--- config.mk ---
export PLATFORM = ihp-sg13g2
export DESIGN_NAME = seq_step_ctrl
export DESIGN_NICKNAME = d
export VERILOG_FILES = /design/src/rtl/seq_step_ctrl.sv
export SDC_FILE = /design/constraint.sdc
export NUM_CORES = 1
export LEC_CHECK = 0
export ABC_AREA = 1
export BUFFER_PORTS_ARGS = -buffer_cell sg13g2_buf_2
export CAP_MARGIN = 20
export CORE_MARGIN = 20
export CORE_UTILIZATION = 60
export DETAILED_ROUTE_END_ITERATION = 8
export PLACE_DENSITY_LB_ADDON = 0.12
export SLEW_MARGIN = 20
export SYNTH_ARGS = -nofsm -noshare
export SYNTH_HDL_FRONTEND = slang
export SYNTH_SLANG_ARGS = --single-unit
export TNS_END_PERCENT = 1
--- constraint.sdc ---
create_clock -name clk -period 4.45 [get_ports clk]
set_clock_uncertainty 0.1 [all_clocks]
set_input_delay 0.2225 -clock clk [delete_from_list [all_inputs] [get_ports clk]]
set_output_delay 0.2225 -clock clk [all_outputs]
set_load 0.005 [all_outputs]
--- src/rtl/seq_step_ctrl.sv ---
// Run controller for the 5-state phase sequencer: per-phase dwell timing,
// advance/reset strobes to the sequencer, repeat rounds, pause, single-step and abort.
module seq_step_ctrl #(
    parameter int DW = 8,
    parameter int RW = 4
) (
    input  logic          clk,
    input  logic          rst,
    input  logic          cfg_we,
    input  logic [2:0]    cfg_addr,
    input  logic [DW-1:0] cfg_data,
    input  logic          start,
    input  logic          halt,
    input  logic          step_req,
    input  logic [RW-1:0] reps,
    output logic          adv,
    output logic          seq_rst,
    output logic [2:0]    phase,
    output logic          busy,
    output logic          done,
    output logic          cfg_err
);

    typedef enum logic [2:0] {
        S_IDLE  = 3'd0,
        S_LOAD  = 3'd1,
        S_RUN   = 3'd2,
        S_PAUSE = 3'd3,
        S_DONE  = 3'd4
    } state_t;

    state_t        state_reg, state_next;
    logic [DW-1:0] cnt_reg, cnt_next;
    logic [2:0]    phase_reg, phase_next;
    logic [RW-1:0] rep_cnt_reg, rep_cnt_next;
    logic [RW-1:0] reps_reg, reps_next;
    logic          step_pend_reg, step_pend_next;
    logic          cfg_err_reg;

    logic          cfg_ok;
    logic [DW-1:0] dwell_arr [5];
    logic [DW-1:0] cur_dwell;
    logic [DW-1:0] term_cnt;
    logic          at_term;
    logic          last_round;

    assign cfg_ok = cfg_we && (state_reg == S_IDLE || state_reg == S_DONE)
                    && (cfg_addr <= 3'd4);

    genvar gi;
    generate
        for (gi = 0; gi < 5; gi++) begin : g_dwell
            logic [DW-1:0] dwell_reg;
            always_ff @(posedge clk) begin
                if (rst)
                    dwell_reg <= DW'(1);
                else if (cfg_ok && cfg_addr == 3'(gi))
                    dwell_reg <= cfg_data;
            end
            assign dwell_arr[gi] = dwell_reg;
        end
    endgenerate

    always_comb begin
        cur_dwell = dwell_arr[0];
        case (phase_reg)
            3'd1:    cur_dwell = dwell_arr[1];
            3'd2:    cur_dwell = dwell_arr[2];
            3'd3:    cur_dwell = dwell_arr[3];
            3'd4:    cur_dwell = dwell_arr[4];
            default: cur_dwell = dwell_arr[0];
        endcase
    end

    // A zero dwell behaves as one cycle, so the terminal count is max(d,1)-1.
    assign term_cnt   = (cur_dwell == '0) ? '0 : cur_dwell - DW'(1);
    assign at_term    = (cnt_reg == term_cnt);
    assign last_round = adv && (phase_reg == 3'd4) && (reps_reg != '0)
                        && (rep_cnt_reg + RW'(1) == reps_reg);

    always_ff @(posedge clk) begin
        if (rst)
            state_reg <= S_IDLE;
        else
            state_reg <= state_next;
    end

    always_comb begin
        state_next = state_reg;
        case (state_reg)
            S_IDLE, S_DONE: begin
                if (start)
                    state_next = S_LOAD;
            end
            S_LOAD: state_next = S_RUN;
            S_RUN: begin
                if (last_round)
                    state_next = S_DONE;
                else if (halt)
                    state_next = S_PAUSE;
            end
            S_PAUSE: begin
                if (last_round)
                    state_next = S_DONE;
                else if (halt)
                    state_next = S_IDLE;
                else if (start)
                    state_next = S_RUN;
            end
            default: state_next = S_IDLE;
        endcase
    end

    always_comb begin
        adv     = 1'b0;
        seq_rst = 1'b0;
        busy    = 1'b0;
        done    = 1'b0;
        case (state_reg)
            S_LOAD: begin
                seq_rst = 1'b1;
                busy    = 1'b1;
            end
            S_RUN: begin
                busy = 1'b1;
                adv  = at_term;
            end
            S_PAUSE: begin
                busy = 1'b1;
                adv  = step_pend_reg;
            end
            S_DONE:  done = 1'b1;
            default: ;
        endcase
    end

    assign phase   = phase_reg;
    assign cfg_err = cfg_err_reg;

    always_comb begin
        cnt_next       = cnt_reg;
        phase_next     = phase_reg;
        rep_cnt_next   = rep_cnt_reg;
        reps_next      = reps_reg;
        step_pend_next = 1'b0;
        case (state_reg)
            S_IDLE, S_DONE: begin
                if (start) begin
                    cnt_next     = '0;
                    phase_next   = '0;
                    rep_cnt_next = '0;
                    reps_next    = reps;
                end
            end
            S_LOAD: cnt_next = '0;
            S_RUN: begin
                if (!halt)
                    cnt_next = cnt_reg + DW'(1);
            end
            S_PAUSE: begin
                // The step request becomes a one-cycle advance in the following cycle.
                if (!step_pend_reg && !halt && !start && step_req)
                    step_pend_next = 1'b1;
            end
            default: ;
        endcase
        if (adv) begin
            cnt_next   = '0;
            phase_next = (phase_reg == 3'd4) ? 3'd0 : phase_reg + 3'd1;
            if (phase_reg == 3'd4)
                rep_cnt_next = rep_cnt_reg + RW'(1);
        end
    end

    always_ff @(posedge clk) begin
        if (rst) begin
            cnt_reg       <= '0;
            phase_reg     <= '0;
            rep_cnt_reg   <= '0;
            reps_reg      <= '0;
            step_pend_reg <= 1'b0;
            cfg_err_reg   <= 1'b0;
        end else begin
            cnt_reg       <= cnt_next;
            phase_reg     <= phase_next;
            rep_cnt_reg   <= rep_cnt_next;
            reps_reg      <= reps_next;
            step_pend_reg <= step_pend_next;
            cfg_err_reg   <= cfg_we && !cfg_ok;
        end
    end

endmodule

==> impl_metrics.yaml, run 1 <==
route:
  drtIter0Drc: 198
  firstDrtPassIters: 4
  wl_metal4_um: 494
  wl_metal2_um: 6300
  vias: 3203
  via_per_inst: 5.67
  wl_metal3_um: 4710
  ant_nets: 0
  drc: 0
  routed_wl_um: 11500
  post_drt_wl_per_cell_um: 20.4
timing:
  tightest_slew_ps: 485
  finalWorstPathRequiredPeriod_ps: 2900
  relSlewSlack: 0.806
  finalCritPeriodShare: 0.652
  hold_viol: 0
  setup_viol: 0
  layout_setup_ws_ps: 1550
  holdWs_ps: 24.9
  tns_ps: 0
  drv_fanout: 1
  report.final.slew_viol_count: 0
  rsz0062_at_grt: "false"
  clock.fmax_mhz: 345
power:
  peakVddDrop_v: 0.00202
  p_leak_nw: 193
  powerDensity_nw_per_um2: 191
floorplanning:
  die_w_um: 143
  tap_cells: 0
  core_area_um2: 10100
  rows: 26
  pin_count: 29
  fp.dieH_um: 143
  die-area_um2: 20500
  initial_core_util: 0.632
critical_path:
  crit_required_ps: 4130
  critPathLaunchType: "flop"
  critPathKind: "flop to output pin"
  path_max_fanout: 8
  rr_endpoint: "state_reg[0]$_SDFFE_PP0P_"
  crit_slowest_cell: "nor3_1"
  cp_cell_sequence: "buf_1, inv_2, nor3_1, a21oi_1, nand2_1, nor2b_1, nand3_1, nor3_1, nand3_1, buf_1, nand2_1, a21oi_1, nand2_1, nor2_2, nand2_2, nand2_2, buf_1, buf_2"
  ff2ff_path_depth: 22
  cp-end-kind: "output pin"
  reg2reg_from: "phase[0]$_SDFFE_PP0P_"
  critPathArrivalTime_ps: 2580
  r2r_slack_ps: 1600
  critPathMaxStageDelay_ps: 390
layout:
  regArea_um2: 3140
  nets: 588
  multi_input_comb_area_um2: 2730
  fill_cells: 463
  utilization: 0.757
  largest_reg_flops: 40
  layoutNonFillerInstCount: 565
  syn2layout_area_growth_pct: 19.8
  antenna_cells: 0
  drive_gt1_frac: 0.104
global_route:
  use_metal2: 0.220
  grt_pass1_wl_um: 18700
  antenna_found_initial: 0
  grt_pass1_vias: 3165
  grt-ovfl-total: 0
  grt_max_degree: 17
  global_route.usage.metal4: 0.000463
  grt_usage: 0.0824
  gr-max-usage-layer: "Metal2"
  use_metal3: 0.121
yosys:
  synthFlopType: "dfrbpq_1"
  synthCells: 439
  synth_common_cells: "a21oi_1, dfrbpq_1, inv_1, o21ai_1, nand2_1"
  synth_most_common_cell: "a21oi_1"
  yosysWarningCount: 1
  syn_area_um2: 6380
  synth-seq-cells: 64
  synth_top_area_frac: 0.491
  synth.distinct_cells: 28
  yosysTopAreaCell: "dfrbpq_1"
  synth_top_cells_by_area: "dfrbpq_1, a21oi_1, o21ai_1, nand2_1, inv_1"
  avgSynthCellArea_um2: 14.5
  yosysSeqAreaShare: 0.491
clock_tree:
  cts_sinks: 64
  hold_buffers: 9
  cts_resized: 0
  clock_latency_ps: 330
  cts_tree: "built"
  root_buffer: "buf_4"
  cts_setup_buffers: 0
  path_clk_slew_ps: 30
  cts.path.max_buffers: 2
  cts_max_level: 4
  cts_buffers: 17
min_path:
  hp-start: "cfg_data[4]"
  hold_path_class: "input pin to flop"
  hold-path-cell-count: 3
  hold_end: "g_dwell[0].dwell_reg[4]$_SDFFE_PP0P_"
place:
  dpl.hpwl_um: 8790
  place_inst: 537
  place_congestion: 0.471
  dp_slack_ps: 1620
  io_buffers: 28
run_status:
  failed_checks: "max-fanout violations"
  status: "complete, but fails checks"
job:
  cap_violations: 0
==> power breakdown <==
part | internal (W) | total, W | switching [W]
Clock | 0.000270 | 0.000424 | 0.000154
Sequential | 0.000814 | 0.000826 | 0.0000124
Combinational | 0.0000762 | 0.000209 | 0.000133
Total | 0.00116 | 0.00146 | 0.000299
==> per-stage QoR <==
| step | total power [W] | cell area [µm²] |
|---|---|---|
| CTS | 0.00147 | 7610 |
| detailed placement | 0.00103 | 7070 |
| floorplan | 0.000989 | 6840 |
| finish | 0.00146 | 7650 |
| global placement | 0.00103 | 7070 |
| global route | 0.00152 | 7650 |
==> metal layers <==
layer	share of wire	up-vias
Metal1	-	1704
Metal2	0.55	1410
Metal3	0.41	89
Metal4	0.043	0
Metal5	0	-
==> cell families (layout without fill, tap and decap cells) <==
| group | count (synthesis) | count (layout) | share of synthesized area |
|---|---|---|---|
| other | 1 | 64 | 0.00114 |
| and+or+nand+nor | 167 | 167 | 0.220 |
| DFF | 64 | 64 | 0.491 |
| xor gates and xnor gates | 12 | 12 | 0.0273 |
| buffers and inverters | 71 | 134 | 0.0802 |
| AOI/OAI and AO/OA | 124 | 124 | 0.180 |
==> worst max-delay path: cells and delay by family (launching register included) <==
kind	cells	cell delay, ps
buf+inv	5	680
flops	1	210
compound gates	2	280
simple gates	11	1080
==> worst max path at each step <==
stage	start	to	slack, ps	cells past startpoint
after CTS	phase[0]$_SDFFE_PP0P_	adv	1530	19
after floorplan	phase[2]$_SDFFE_PP0P_	state_reg[0]$_SDFFE_PP0P_	2180	20
after global routing	phase[1]$_SDFFE_PP0P_	state_reg[0]$_SDFFE_PP0P_	1280	23
final	phase[0]$_SDFFE_PP0P_	adv	1550	18
after detailed placement	phase[0]$_SDFFE_PP0P_	state_reg[0]$_SDFFE_PP0P_	1620	23
after global placement	phase[0]$_SDFFE_PP0P_	state_reg[0]$_SDFFE_PP0P_	1690	22
==> cell usage in the layout, fill, tap and decap left out, drive strengths merged <==
master | synthesis | routed
nand2 | 53 | 53
nand3 | 21 | 21
nor3 | 23 | 23
a21o | 1 | 1
nand2b | 4 | 4
a21oi | 65 | 65
dfrbpq | 64 | 64
nor4 | 5 | 5
a22oi | 7 | 7
a221oi | 1 | 1
nand4 | 2 | 2
dlygate4sd3 | 0 | 11
nor2 | 43 | 43
tiehi | 1 | 64
xnor2 | 10 | 10
nor2b | 16 | 16
buf | 14 | 66
o21ai | 50 | 50
xor2 | 2 | 2
inv | 57 | 57
==> final cells by class <==
class | instances | share of cell area
inverter | 57 | 0.0446
tie | 64 | 0.0607
clock buffer | 17 | 0.0513
sequential | 64 | 0.410
timing repair buffer | 60 | 0.0766
multi-input combinational | 303 | 0.357
Note: power is estimated with default switching activity, not from simulation.
==> run 2, diff against run 1 <==
- CORE_UTILIZATION: 60 -> 54
- clock period: 4.45 -> 2.59 ns (I/O delays scaled with it)
==> impl_metrics.yaml, run 2 (same netlist as run 1, synthesis figures left out) <==
route:
  post_drt_wl_per_cell_um: 20.3
  vias: 3424
  via_per_inst: 5.61
  dr.max_layer_used: "Metal5"
  wl_metal2_um: 6420
  drtIter0Drc: 222
  drc: 0
  firstDrtPassIters: 4
  wl_metal4_um: 689
  routed_wl_um: 12400
  wl_metal3_um: 5250
  ant_nets: 0
layout:
  antenna_cells: 0
  final_cell_mix: "tiehi, a21oi_1, dfrbpq_1, inv_1"
  drive_gt1_frac: 0.133
  syn2layout_area_growth_pct: 27.7
  fill_cells: 562
  nets: 633
  largest_reg_flops: 40
  regArea_um2: 3140
  final_common_cell: "tiehi"
  stdcell_area_um2: 8150
  multi_input_comb_area_um2: 2780
timing:
  finalWorstPathRequiredPeriod_ps: 2500
  relSlewSlack: 0.825
  setup_viol: 0
  clock.fmax_mhz: 400
  tightest_slew_ps: 440
  finalCritPeriodShare: 0.965
  report.final.slew_viol_count: 0
  hold_viol: 0
  rsz0062_at_grt: "true"
  tns_ps: 0
  drv_fanout: 1
power:
  powerDensity_nw_per_um2: 318
  p_leak_nw: 251
  peakVddDrop_v: 0.00425
  power_w: 0.00260
floorplanning:
  core_area_um2: 11500
  die-area_um2: 22100
  tap_cells: 0
  die_w_um: 149
  pin_count: 29
  initial_core_util: 0.556
  fp.dieH_um: 149
  rows: 28
place:
  io_buffers: 28
  place_congestion: 0.472
  place_area_um2: 7120
  dpl.hpwl_um: 8910
clock_tree:
  clock_latency_ps: 330
  path_clk_slew_ps: 30
  cts.path.max_buffers: 2
  cts_max_level: 4
  cts_tree: "built"
  root_buffer: "buf_4"
  cts_buffers: 17
  cts_sinks: 64
global_route:
  antenna_found_initial: 0
  grt_usage: 0.0787
  grt_pass1_vias: 3350
  grt-ovfl-total: 0
  grt_max_degree: 17
  grt_pass1_wl_um: 19600
min_path:
  hold_path_class: "input pin to flop"
job:
  cap_violations: 0
critical_path:
  cp-end-kind: "flop"
  path_max_fanout: 8
  critPathLaunchType: "flop"
  critPathKind: "flop to flop"
  crit_required_ps: 2710
  critPathArrivalTime_ps: 2620
run_status:
  status: "complete, but fails checks"
  failed_checks: "max-fanout violations"
==> run 2: cell types whose count changed in the layout (fill, tap and decap cells not counted), sizes merged <==
| cell | delta |
|---|---|
| buf | +37 |
| dlygate4sd3 | +8 |
==> run 2: worst paths after layout <==
| kind | startpoint | end | slack [ps] | cells past startpoint |
|---|---|---|---|---|
| worst min register to register | g_dwell[4].dwell_reg[2]$_SDFFE_PP0P_ | g_dwell[4].dwell_reg[2]$_SDFFE_PP0P_ | 200 | 2 |
| worst max-delay path | phase[2]$_SDFFE_PP0P_ | state_reg[0]$_SDFFE_PP0P_ | 90 | 22 |
| worst min-delay path | cfg_addr[1] | g_dwell[2].dwell_reg[7]$_SDFFE_PP0P_ | 50 | 4 |
| worst max register to register | phase[2]$_SDFFE_PP0P_ | state_reg[0]$_SDFFE_PP0P_ | 90 | 22 |
==> run 2: final cells by class <==
class,instances,area share
tie,64,0.0570
inverter,57,0.0419
multi-input combinational,303,0.341
timing repair buffer,105,0.127
sequential,64,0.385
clock buffer,17,0.0481
==> run 2: power by group <==
part	total [W]	internal (W)	switching, W
Clock	0.000734	0.000464	0.000269
Sequential	0.00142	0.00140	0.0000244
Combinational	0.000438	0.000182	0.000256
==> run 2: worst max-delay path: stages (launching register included) <==
cell and delay (ps):
dfrbpq_2 260, inv_16 50, xnor2_1 160, buf_1 110
nand2_2 30, nand3_1 100, nor2_2 120, nand3_1 160
nor3_2 130, nand3_1 120, buf_2 140, nand2_2 50
nor2_2 40, nor2_2 50, nand2_1 70, nor2_2 70
nand2_2 60, nand2_2 60, nand3_1 190, nand3_1 100
nand2_2 60, nor3_1 120, nor2b_1 50
==> run 2: repair_timing <==
action | in CTS | in global routing
pin swaps | 3 | 17
hold endpoints to repair | 49 | 0
resized for setup | 3 | 19
setup buffers | 13 | 18
endpoints found under the setup margin | 8 | 11
hold buffers | 19 | 0
==> run 2: metrics by stage <==
step	utilization	hold slack [ps]	setup WS [ps]	instances
3_3_place_gp	0.620	161	-44.6	543
3_5_place_dp	0.620	155	-97.0	543
2_1_floorplan	-	90.9	316	502
6_report	0.710	51.7	91.0	610
5_1_grt	0.710	29.2	-123	610
4_1_cts	0.690	29.4	15.9	592
==> run 2: metal layers <==
metal | global-route usage | up-vias
Metal3 | 0.122 | 102
Metal2 | 0.203 | 1526
Metal1 | - | 1794
Metal5 | 0 | -
Metal4 | 0 | 2
